<file path="src/rtl/cbfp_pkg.sv">
// rtl/cbfp_pkg.sv - shared constants and types for the CBFP block-scale count generator
package cbfp_pkg;

    localparam int CNT_SIZE   = 5;
    localparam int DIN_SIZE   = 23;
    localparam int ARRAY_NUM  = 4;
    localparam int ARRAY_SIZE = 16;

    // Largest positive value representable in a signed count of width cw
    function automatic int sat_max(input int cw);
        return (2 ** (cw - 1)) - 1;
    endfunction

    localparam int SAT_MAX = (2 ** (CNT_SIZE - 1)) - 1;

    typedef enum logic {
        IDLE  = 1'b0,
        DRAIN = 1'b1
    } rd_state_e;

endpackage

</file>
<file path="src/rtl/cbfp_cnt_gen_if.sv">
// rtl/cbfp_cnt_gen_if.sv - beat input and block-output bundle of cbfp_cnt_gen
interface cbfp_cnt_gen_if
    import cbfp_pkg::*;
#(
    parameter int cnt_size   = CNT_SIZE,
    parameter int din_size   = DIN_SIZE,
    parameter int array_num  = ARRAY_NUM,
    parameter int array_size = ARRAY_SIZE
);

    logic                                  valid_in;
    logic [array_size-1:0][din_size-1:0]   din;
    logic                                  valid_out;
    logic [array_size-1:0][din_size-1:0]   dout;
    logic [array_num-1:0][cnt_size-1:0]    cal_cnt;
    logic                                  blk_first;

    modport slave (
        input  valid_in, din,
        output valid_out, dout, cal_cnt, blk_first
    );

    modport master (
        output valid_in, din,
        input  valid_out, dout, cal_cnt, blk_first
    );

endinterface

</file>
<file path="src/rtl/cbfp_rsb_min.sv">
// rtl/cbfp_rsb_min.sv - per-beat minimum redundant-sign-bit count, saturated to the count range
module cbfp_rsb_min
    import cbfp_pkg::*;
#(
    parameter int cnt_size   = CNT_SIZE,
    parameter int din_size   = DIN_SIZE,
    parameter int array_size = ARRAY_SIZE
) (
    input  logic [array_size-1:0][din_size-1:0] din_i,
    output logic [cnt_size-1:0]                 cnt_o
);

    localparam int SatMax = sat_max(cnt_size);

    // Run length of bits matching the sign bit, scanning down from just below it
    function automatic int rsb(input logic [din_size-1:0] s);
        int  n;
        logic run;
        n   = 0;
        run = 1'b1;
        for (int i = din_size - 2; i >= 0; i--) begin
            if (run && (s[i] == s[din_size-1])) begin
                n++;
            end else begin
                run = 1'b0;
            end
        end
        return n;
    endfunction

    int rsb_w [array_size];

    for (genvar j = 0; j < array_size; j++) begin : g_rsb
        assign rsb_w[j] = rsb(din_i[j]);
    end

    int min_v;

    always_comb begin
        min_v = din_size - 1;
        for (int j = 0; j < array_size; j++) begin
            if (rsb_w[j] < min_v) begin
                min_v = rsb_w[j];
            end
        end
        if (min_v > SatMax) begin
            cnt_o = cnt_size'(SatMax);
        end else begin
            cnt_o = cnt_size'(min_v);
        end
    end

endmodule

</file>
<file path="src/rtl/cbfp_cnt_gen.sv">
// rtl/cbfp_cnt_gen.sv - groups beats into blocks, buffers them in ping-pong banks and
// replays each completed block together with its per-beat scale counts
module cbfp_cnt_gen
    import cbfp_pkg::*;
#(
    parameter int cnt_size   = CNT_SIZE,
    parameter int din_size   = DIN_SIZE,
    parameter int array_num  = ARRAY_NUM,
    parameter int array_size = ARRAY_SIZE
) (
    input  logic           clk,
    input  logic           rstn,
    cbfp_cnt_gen_if.slave  bus
);

    localparam int IW = $clog2(array_num);

    typedef logic [array_size-1:0][din_size-1:0] beat_t;
    typedef logic [array_num-1:0][cnt_size-1:0]  cnts_t;

    logic [cnt_size-1:0] beat_cnt;

    cbfp_rsb_min #(
        .cnt_size   (cnt_size),
        .din_size   (din_size),
        .array_size (array_size)
    ) u_rsb_min (
        .din_i (bus.din),
        .cnt_o (beat_cnt)
    );

    beat_t               bank_data_q [2][array_num];
    logic [cnt_size-1:0] bank_cnt_q  [2][array_num];

    logic          wr_bank_q;
    logic [IW-1:0] wr_idx_q;
    logic [1:0]    full_q;
    logic [1:0]    full_d;
    rd_state_e     state_q;
    logic          rd_bank_q;
    logic [IW-1:0] rd_idx_q;
    logic [IW-1:0] rd_idx_nx;

    logic  valid_q;
    logic  blk_first_q;
    beat_t dout_q;
    cnts_t cal_cnt_q;

    logic  blk_done;
    logic  drain_last;
    logic  start;
    logic  start_bank;
    cnts_t start_cnts;

    assign blk_done  = bus.valid_in && (wr_idx_q == IW'(array_num - 1));
    assign rd_idx_nx = rd_idx_q + 1'b1;

    always_ff @(posedge clk) begin
        if (bus.valid_in) begin
            bank_data_q[wr_bank_q][wr_idx_q] <= bus.din;
            bank_cnt_q[wr_bank_q][wr_idx_q]  <= beat_cnt;
        end
    end

    // A block may start draining on the very edge its last beat lands, so that
    // beat's count is taken straight from the input path instead of the bank.
    always_comb begin
        drain_last = (state_q == DRAIN) && (rd_idx_q == IW'(array_num - 1));
        start_bank = (state_q == DRAIN) ? ~rd_bank_q : wr_bank_q;
        if (state_q == IDLE) begin
            start = blk_done;
        end else begin
            start = drain_last &&
                    (full_q[start_bank] || (blk_done && (wr_bank_q == start_bank)));
        end
        for (int k = 0; k < array_num; k++) begin
            if (bus.valid_in && (wr_bank_q == start_bank) && (wr_idx_q == IW'(k))) begin
                start_cnts[k] = beat_cnt;
            end else begin
                start_cnts[k] = bank_cnt_q[start_bank][k];
            end
        end
    end

    always_comb begin
        full_d = full_q;
        if (drain_last) begin
            full_d[rd_bank_q] = 1'b0;
        end
        if (blk_done) begin
            full_d[wr_bank_q] = 1'b1;
        end
    end

    always_ff @(posedge clk or negedge rstn) begin
        if (!rstn) begin
            wr_bank_q   <= 1'b0;
            wr_idx_q    <= '0;
            full_q      <= '0;
            state_q     <= IDLE;
            rd_bank_q   <= 1'b0;
            rd_idx_q    <= '0;
            valid_q     <= 1'b0;
            blk_first_q <= 1'b0;
            dout_q      <= '0;
            cal_cnt_q   <= '0;
        end else begin
            full_q <= full_d;
            if (bus.valid_in) begin
                wr_idx_q <= blk_done ? '0 : wr_idx_q + 1'b1;
            end
            if (blk_done) begin
                wr_bank_q <= ~wr_bank_q;
            end

            if (start) begin
                state_q     <= DRAIN;
                rd_bank_q   <= start_bank;
                rd_idx_q    <= '0;
                valid_q     <= 1'b1;
                blk_first_q <= 1'b1;
                dout_q      <= bank_data_q[start_bank][0];
                cal_cnt_q   <= start_cnts;
            end else if ((state_q == DRAIN) && !drain_last) begin
                rd_idx_q    <= rd_idx_nx;
                blk_first_q <= 1'b0;
                dout_q      <= bank_data_q[rd_bank_q][rd_idx_nx];
            end else begin
                state_q     <= IDLE;
                rd_idx_q    <= '0;
                valid_q     <= 1'b0;
                blk_first_q <= 1'b0;
                dout_q      <= '0;
                cal_cnt_q   <= '0;
            end
        end
    end

    assign bus.valid_out = valid_q;
    assign bus.blk_first = blk_first_q;
    assign bus.dout      = dout_q;
    assign bus.cal_cnt   = cal_cnt_q;

endmodule

</file>
<file path="src/flat_wrapper.sv">
// flat-port wrapper written by rule: the top's interface ports become plain ports
module cbfp_cnt_gen_flat import cbfp_pkg::*;
#(
    parameter int cnt_size   = CNT_SIZE,
    parameter int din_size   = DIN_SIZE,
    parameter int array_num  = ARRAY_NUM,
    parameter int array_size = ARRAY_SIZE
)
  (clk, rstn, bus_valid_in, bus_din, bus_valid_out, bus_dout, bus_cal_cnt, bus_blk_first);
  cbfp_cnt_gen_if #(.cnt_size(cnt_size), .din_size(din_size), .array_num(array_num), .array_size(array_size)) bus_i ();
  input  logic clk;
  input  logic rstn;
  input wire logic [$bits(bus_i.valid_in)-1:0] bus_valid_in;
  input wire logic [$bits(bus_i.din)-1:0] bus_din;
  output wire logic [$bits(bus_i.valid_out)-1:0] bus_valid_out;
  output wire logic [$bits(bus_i.dout)-1:0] bus_dout;
  output wire logic [$bits(bus_i.cal_cnt)-1:0] bus_cal_cnt;
  output wire logic [$bits(bus_i.blk_first)-1:0] bus_blk_first;
  assign bus_i.valid_in = bus_valid_in;
  assign bus_i.din = bus_din;
  assign bus_valid_out = bus_i.valid_out;
  assign bus_dout = bus_i.dout;
  assign bus_cal_cnt = bus_i.cal_cnt;
  assign bus_blk_first = bus_i.blk_first;
  cbfp_cnt_gen #(.cnt_size(cnt_size), .din_size(din_size), .array_num(array_num), .array_size(array_size)) u_core (.clk(clk), .rstn(rstn), .bus(bus_i));
endmodule
</file>
<file path="config.mk">
export PLATFORM = ihp-sg13g2
export DESIGN_NAME = cbfp_cnt_gen_flat
export DESIGN_NICKNAME = d
export VERILOG_FILES = /design/src/rtl/cbfp_pkg.sv /design/src/rtl/cbfp_cnt_gen_if.sv /design/src/rtl/cbfp_rsb_min.sv /design/src/rtl/cbfp_cnt_gen.sv /design/src/flat_wrapper.sv
export SDC_FILE = /design/constraint.sdc
export NUM_CORES = 2
export LEC_CHECK = 0
export ABC_AREA = 1
export ABC_CLOCK_PERIOD_IN_PS = 13300
export BUFFER_PORTS_ARGS = -buffer_cell sg13g2_buf_2
export CORE_MARGIN = 25
export CORE_UTILIZATION = 55
export DETAILED_ROUTE_END_ITERATION = 10
export HOLD_SLACK_MARGIN = 0.15
export PLACE_DENSITY = 0.84
export SETUP_SLACK_MARGIN = 0.4
export SLEW_MARGIN = 10
export SYNTH_ARGS = -nofsm -noshare
export SYNTH_HDL_FRONTEND = slang
export SYNTH_SLANG_ARGS = --single-unit
</file>
<file path="constraint.sdc">
create_clock -name clk -period 13.3 [get_ports clk]
set_input_delay 2.66 -clock clk [delete_from_list [all_inputs] [get_ports clk]]
set_output_delay 2.66 -clock clk [all_outputs]
set_load 0.02 [all_outputs]
</file>
# --- Yosys cells after proc, flatten, opt, wreduce, memory -nomap -nowiden ---
# Memories as Yosys holds them, arrays and structs flattened.
# Index checks and enable logic that the tools add are counted.
classes:
  eq_ne: 358
  reduce_logical: 352
  add_sub_neg: 338
  n_mux: 739
  bitwise: 7
  n_lt_le_gt_ge: 25
op_table:
  columns: ["cell", "count"]
  rows:
  - ["$mux 32", 351]
  - ["$add 32x2->32 const B", 335]
  - ["$mux 368", 5]
  - ["$mux 1472", 1]
  - ["$bmux 368 s2", 1]
  - ["$demux 368 s2", 1]
  - ["$lt 32x32->1", 15]
  - ["$mux 1", 362]
  - ["$eq 1x1->1", 353]
  - ["$logic_and 1x1->1", 349]
  - ["$mux 20", 3]
  - ["$gt 32x5->1 const B", 1]
  - ["$lt 32x6->1 const B", 1]
  - ["$mux 5", 6]
  - ["$mux 2", 6]
  - ["$demux 5 s2", 1]
  - ["$eq 2x2->1 const B", 3]
  - ["$ge 3x3->1 const B", 2]
  - ["$lt 1x2->1 const B", 3]
  - ["$not 2->3", 2]
  - ["$add 2x1->2 const B", 2]
  - ["$lt 3x1->1 const B", 1]
  - ["$add 1x1->2 const B", 1]
  - ["$and 2x2->2", 1]
  - ["other kinds (10)", 13]
totals:
  word_cells: 1848
  out_inout_bits: 390
  register_bits: 398
  mem_count: 2
  ramBits: 2984
  inputBits: 371
mem_list:
  columns: ["memory", "depth", "word_bits", "read_ports", "rd_ports_with_merged_regs", "write_ports", "line_no", "source"]
  rows:
  - ["u_core.bank_data_q", 2, 1472, 2, 0, 1, "cbfp_cnt_gen.sv:32", "beat_t bank_data_q [2][array_num];"]
  - ["u_core.bank_cnt_q", 2, 20, 1, 0, 1, "cbfp_cnt_gen.sv:33", "logic [cnt_size-1:0] bank_cnt_q [2][array_num];"]

# --- Longest topological paths before layout ---
logic_depth:
  depth_word: 80
  ltp_mapped: 147
  depth_no_buf: 124

# --- By module ---
# A second synthesis with hierarchy kept.
unflattened:
  cells_unflattened: 19592
  area_unflattened_um2: 310833.7
by_module_without_submodules:
  columns: ["module", "instances", "seq_area_each_um2", "area_each_um2", "cells_per_inst"]
  rows:
  - ["cbfp_cnt_gen", 1, 165680.1, 290523.5, 17289]
  - ["cbfp_rsb_min", 1, 0.0, 20310.2, 2303]

# --- Worst setup path after synthesis ---
# OpenSTA, ideal clock, no wires.
synth_path:
  path_kind: "input port to flip-flop"
  start: "in bus_din[43]"
  end: "mem u_core.bank_cnt_q[0][17] (netlist bit)"
  setup_slack_ns: 2.227
  required_ns: 13.178
  t_arrival_ns: 10.951
  path_stages: 139
  setup_time_ns: 0.122
  path_cell_list: "buf_16 -> inv_8 -> nand2_2 -> o21ai_1 -> buf_2 -> nand2_2 -> nor3_2 -> nand3_1 -> buf_4 -> nor2_2 -> nand2_2 -> nor2b_2 -> buf_8 -> nand2_2 -> or2_2 -> nand2_2 -> nand2_2 -> inv_2 -> [103 not listed] -> nand2_2 -> nand2_2 -> nand2_2 -> o21ai_1 -> nand2_1 -> buf_4 -> nand2_2 -> nand2_2 -> nand2_2 -> inv_2 -> o21ai_1 -> nand2b_2 -> buf_8 -> nand3_1 -> buf_4 -> nand3_1 -> buf_8 -> mux2_1"
synth_between:
  elab_chain_len: 75
  word_cells_on_any_way: 115
  classes_between: "20 x add/sub; 16 x order compare; 1 x eq/ne; 57 x mux; 21 x reduce/logical"
synth_rtl:
  columns: ["element", "line_no", "source"]
  rows:
  - ["start, declared", "flat_wrapper.sv:14", "input wire logic [$bits(bus_i.din)-1:0] bus_din;"]
  - ["$eq 1x1->1 *", "cbfp_rsb_min.sv:22", "if (run && (s[i] == s[din_size-1])) begin"]
  - ["$logic_and 1x1->1 *", "cbfp_rsb_min.sv:22", null]
  - ["$mux 32 / $mux 1 (equally long branches)", "cbfp_rsb_min.sv:22", null]
  - ["$add 32x2->32 / $logic_and 1x1->1 (equally long branches)", "cbfp_rsb_min.sv:23, cbfp_rsb_min.sv:22", null]
  - ["$mux 32 / $mux 1 (equally long branches)", "cbfp_rsb_min.sv:22", null]
  - ["$add 32x2->32 / $logic_and 1x1->1 (equally long branches)", "cbfp_rsb_min.sv:23, cbfp_rsb_min.sv:22", null]
  - ["$mux 32 / $mux 1 (equally long branches)", "cbfp_rsb_min.sv:22", null]
  - ["$add 32x2->32 / $logic_and 1x1->1 (equally long branches)", "cbfp_rsb_min.sv:23, cbfp_rsb_min.sv:22", null]
  - ["[59 not listed]", null, null]
  - ["$lt 32x32->1", "cbfp_rsb_min.sv:42", "if (rsb_w[j] < min_v) begin"]
  - ["$mux 32 *", "cbfp_rsb_min.sv:42", null]
  - ["$lt 32x32->1", "cbfp_rsb_min.sv:42", null]
  - ["$mux 32 *", "cbfp_rsb_min.sv:42", null]
  - ["$lt 32x32->1", "cbfp_rsb_min.sv:42", null]
  - ["$mux 32 *", "cbfp_rsb_min.sv:42", null]
  - ["$gt 32x5->1", "cbfp_rsb_min.sv:46", "if (min_v > SatMax) begin"]
  - ["$mux 5 *", "cbfp_rsb_min.sv:46", null]
  - ["end, declared", "cbfp_cnt_gen.sv:33", null]
# Mark *: on every way between the ends. The rest lies on a longest branch, timed or not.

# --- Final worst setup path ---
layout_path:
  start: "in bus_din[22]"
  end: "mem u_core.bank_cnt_q[0][13] (netlist bit)"
layout_between:
  elab_chain_len: 78
  word_cells_on_any_way: 141
  classes_between: "21 x add/sub; 17 x order compare; 22 x eq/ne; 60 x mux; 21 x reduce/logical"
layout_rtl:
  columns: ["element", "line_no"]
  rows:
  - ["$eq 1x1->1", "cbfp_rsb_min.sv:22"]
  - ["$mux 1", "cbfp_rsb_min.sv:22"]
  - ["$add 1x1->2 / $logic_and 1x1->1 (equally long branches)", "cbfp_rsb_min.sv:23, cbfp_rsb_min.sv:22"]
  - ["$mux 2 / $mux 1 (equally long branches)", "cbfp_rsb_min.sv:22"]
  - ["$add 32x2->32 / $logic_and 1x1->1 (equally long branches)", "cbfp_rsb_min.sv:23, cbfp_rsb_min.sv:22"]
  - ["$mux 32 / $mux 1 (equally long branches)", "cbfp_rsb_min.sv:22"]
  - ["$add 32x2->32 / $logic_and 1x1->1 (equally long branches)", "cbfp_rsb_min.sv:23, cbfp_rsb_min.sv:22"]
  - ["$mux 32 / $mux 1 (equally long branches)", "cbfp_rsb_min.sv:22"]
  - ["[62 not listed]", null]
  - ["$lt 32x32->1", "cbfp_rsb_min.sv:42"]
  - ["$mux 32 *", "cbfp_rsb_min.sv:42"]
  - ["$lt 32x32->1", "cbfp_rsb_min.sv:42"]
  - ["$mux 32 *", "cbfp_rsb_min.sv:42"]
  - ["$lt 32x32->1", "cbfp_rsb_min.sv:42"]
  - ["$mux 32 *", "cbfp_rsb_min.sv:42"]
  - ["$gt 32x5->1", "cbfp_rsb_min.sv:46"]
  - ["$mux 5 *", "cbfp_rsb_min.sv:46"]
# Marked as above.

==> impl_metrics.json <==
{
  "status": "complete, but fails checks",
  "violations": "fanout limit",
  "rsz0062_at_grt": "no",
  "finalSetupViolCount": 0,
  "min_period_over_period": 0.9282,
  "htree_levels": 6,
  "critPathKind": "input pin to flip-flop",
  "hold_path.class": "flip-flop to flip-flop",
  "avgViaCountPerCell": 6.260,
  "ff2ff_path_depth": 19,
  "crit_path_top_delay_cell": "nand2b_2",
  "cp.arrival_ps": 12720,
  "grt_overflow": 0,
  "drv_fanout": 4,
  "final_cell_mix": "o21ai_1, dfrbpq_1, nand2_1",
  "numCtsBuffers": 491,
  "clock_latency_ps": 510,
  "grt_pass1_vias": 146300,
  "fp.dieW_um": 796.6,
  "synth_comb_area_leader": "compound AO/OA/AOI/OAI gates",
  "synthCells": 20130,
  "finClkSkew_ps": 17.33,
  "drtIter0Drc": 12400,
  "finalWorstSetupSlack_ps": 954.6,
  "critPathCaptureType": "flip-flop",
  "hold-worst-slack_ps": 273.7,
  "layout.nets": 24970,
  "required_ps": 13680,
  "grt_start_max_net_pins": 17,
  "drive_above_1_share": 0.06436,
  "syn-cell-area_sq_um": 306600,
  "fin_crit_ps": 12350,
  "finalHoldViolations": 0,
  "cp-endpoint": "u_core.bank_cnt_q[0][13]",
  "worst_pin_slew_ps": 950.4,
  "drc": 0,
  "synth_mux_area_frac": 0.01267,
  "wl_metal4_mm": 59.41,
  "rows": 197,
  "ys_seq_elements": 3374,
  "initial_core_util": 0.5519,
  "dr.pass1.iters": 5,
  "reg2reg_slack_ps": 9030,
  "crit_fanout": 8,
  "max_clock_freq_ghz": 0.08100,
  "p_per_area_nw_per_um2": 132.6,
  "relSlewSlack": 0.6209,
  "r2r_end": "u_core.bus.dout[188]",
  "grt_pass1_wl_mm": 1109,
  "place_congestion": 0.5334,
  "synth-xor-area-share": 0.002699,
  "routed.top_layer": "Metal5",
  "postCtsHoldBufs": 0,
  "core_area_sq_um": 555500,
  "synth-seq-area-share": 0.5392,
  "clkSinkCount": 3374,
  "cts_tree": "built",
  "worst_setup_path_start_kind": "input pin",
  "synth-compound-area-share": 0.2064,
  "grtUsageTotal": 0.1454,
  "root_buffer": "buf_16",
  "syn_area_per_cell_sq_um": 15.23,
  "slew_violations": 0,
  "setup.worst_path.start": "bus_din[22]",
  "ir_worst_vdd_uv": 35070,
  "die-area_sq_um": 634500,
  "tap_cells": 0,
  "cap_violations": 0,
  "cp_common_cell": "nand2_2",
  "metal3_length_mm": 329.4,
  "num_vias": 154200,
  "antenna_found_initial": 29,
  "min_path_cells": 1,
  "numPortBuffers": 760,
  "leakage_nw": 14590,
  "wire_per_inst_um": 30.52,
  "io_pins": 761,
  "pre_cts_ws_ps": -450.9,
  "hpwl_mm": 579.8,
  "yosysWarnings": 1,
  "area_growth_pct": 17.21,
  "r2r_start": "u_core.rd_bank_q",
  "die_h_um": 796.6,
  "layout_commonest_cell": "o21ai_1",
  "cts.clk_slew.worst_paths_ps": 20,
  "clk_path_buf_depth": 4,
  "synth.distinct_cells": 38,
  "wl_metal2_mm": 362.0,
  "synthSimpleGateAreaFrac": 0.1650,
  "wl_mm": 751.9,
  "ant_nets": 0,
  "max_stage_delay_ps": 200
}
[cells in the mapped netlist, drive strengths merged]
master / number / area share
tiehi: 1 / 0.000024
nand3b: 13 / 0.00054
a221oi: 13 / 0.00062
a21o: 512 / 0.021
dfrbpq: 3374 / 0.54
or2: 6 / 0.00018
buf: 1887 / 0.048
xnor2: 43 / 0.0020
nor3: 14 / 0.00046
nor2b: 70 / 0.0021
o21ai: 4077 / 0.12
xor2: 14 / 0.00066
nand4: 20 / 0.00071
nor4: 3 / 0.00011
nand3: 526 / 0.016
nand2b: 865 / 0.026
nand2: 3303 / 0.081
a22oi: 188 / 0.0067
inv: 1436 / 0.026
nor2: 1609 / 0.038
a21oi: 1925 / 0.057
mux2: 214 / 0.013
and2: 19 / 0.00056
[worst max-delay path, delay by kind of cell]
kind	cells	cell delay (ps)
AOI/OAI and AO/OA	13	1320
buffers and inverters	16	1720
and+or+nand+nor	87	7050
[per-stage QoR]
stage	utilization	area (sq um)	instances	TNS, ps	power (mW)
final	0.6469	359300	24630	0	47.65
after global routing	0.6469	359300	24630	0	49.99
after CTS	0.6462	358900	24590	0	47.13
after detailed placement	0.6039	335400	24070	-12190	38.06
after global placement	0.6039	335400	24070	0	37.42
after floorplan	-	328100	23110	0	34.17
[layer usage]
metal,track usage,up-vias
Metal1,-,74840
Metal2,0.3518,71730
Metal3,0.2304,7514
Metal4,0.01096,113
Metal5,0.0002213,-
[cell type report]
cell class	instances	area (sq um)
flip-flops and latches	3374	165300
tie cells	2976	21600
fillers	26640	196100
inverters	1436	7918
repair buffers	2888	22400
clock inverters	2	10.89
multi-input cells	13430	118600
diodes	7	38.10
clock buffers	517	23450
[sequential cells by signal, summed over array words and instances, names as in the netlist, 2 cells and up]
name,cells
u_core.full_q,2
u_core.bank_cnt_q,32
u_core.wr_idx_q,2
u_core.bus.cal_cnt,20
u_core.bank_data_q,2944
u_core.rd_idx_q,2
u_core.bus.dout,368
[kinds of logic after synthesis]
kind of cell	Yosys count
flops	3374
simple gates	6448
buf+inv	3323
xor+xnor	57
other cells	1
mux	214
compound gates	6715
[repair_timing]
| item | 4_1_cts | 5_1_grt |
|---|---|---|
| setup endpoints to repair | 30 | 48 |
| setup buffers | 4 | 38 |
| pin swaps | 3 | 15 |
| gates resized for setup | 1 | 17 |
[where the power goes]
part,internal (mW),switching (mW),total (mW)
Combinational,5.94,11.5,17.4
Sequential,20.1,1.41,21.5
Clock,5.63,3.07,8.71
[how the worst min path moves through the flow]
stage	slack (ps)	start	endpoint
6_report	270	u_core.bus.cal_cnt[9]	u_core.bus.cal_cnt[9]
5_1_grt	280	u_core.bus.cal_cnt[9]	u_core.bus.cal_cnt[9]
4_1_cts	270	u_core.bus.cal_cnt[9]	u_core.bus.cal_cnt[9]
3_5_place_dp	270	u_core.bus.cal_cnt[9]	u_core.bus.cal_cnt[9]
3_3_place_gp	260	u_core.bus.cal_cnt[19]	u_core.bus.cal_cnt[19]
2_1_floorplan	270	u_core.bank_data_q[0][1000]	u_core.bank_data_q[0][1000]
(Power assumes the default switching activity.)
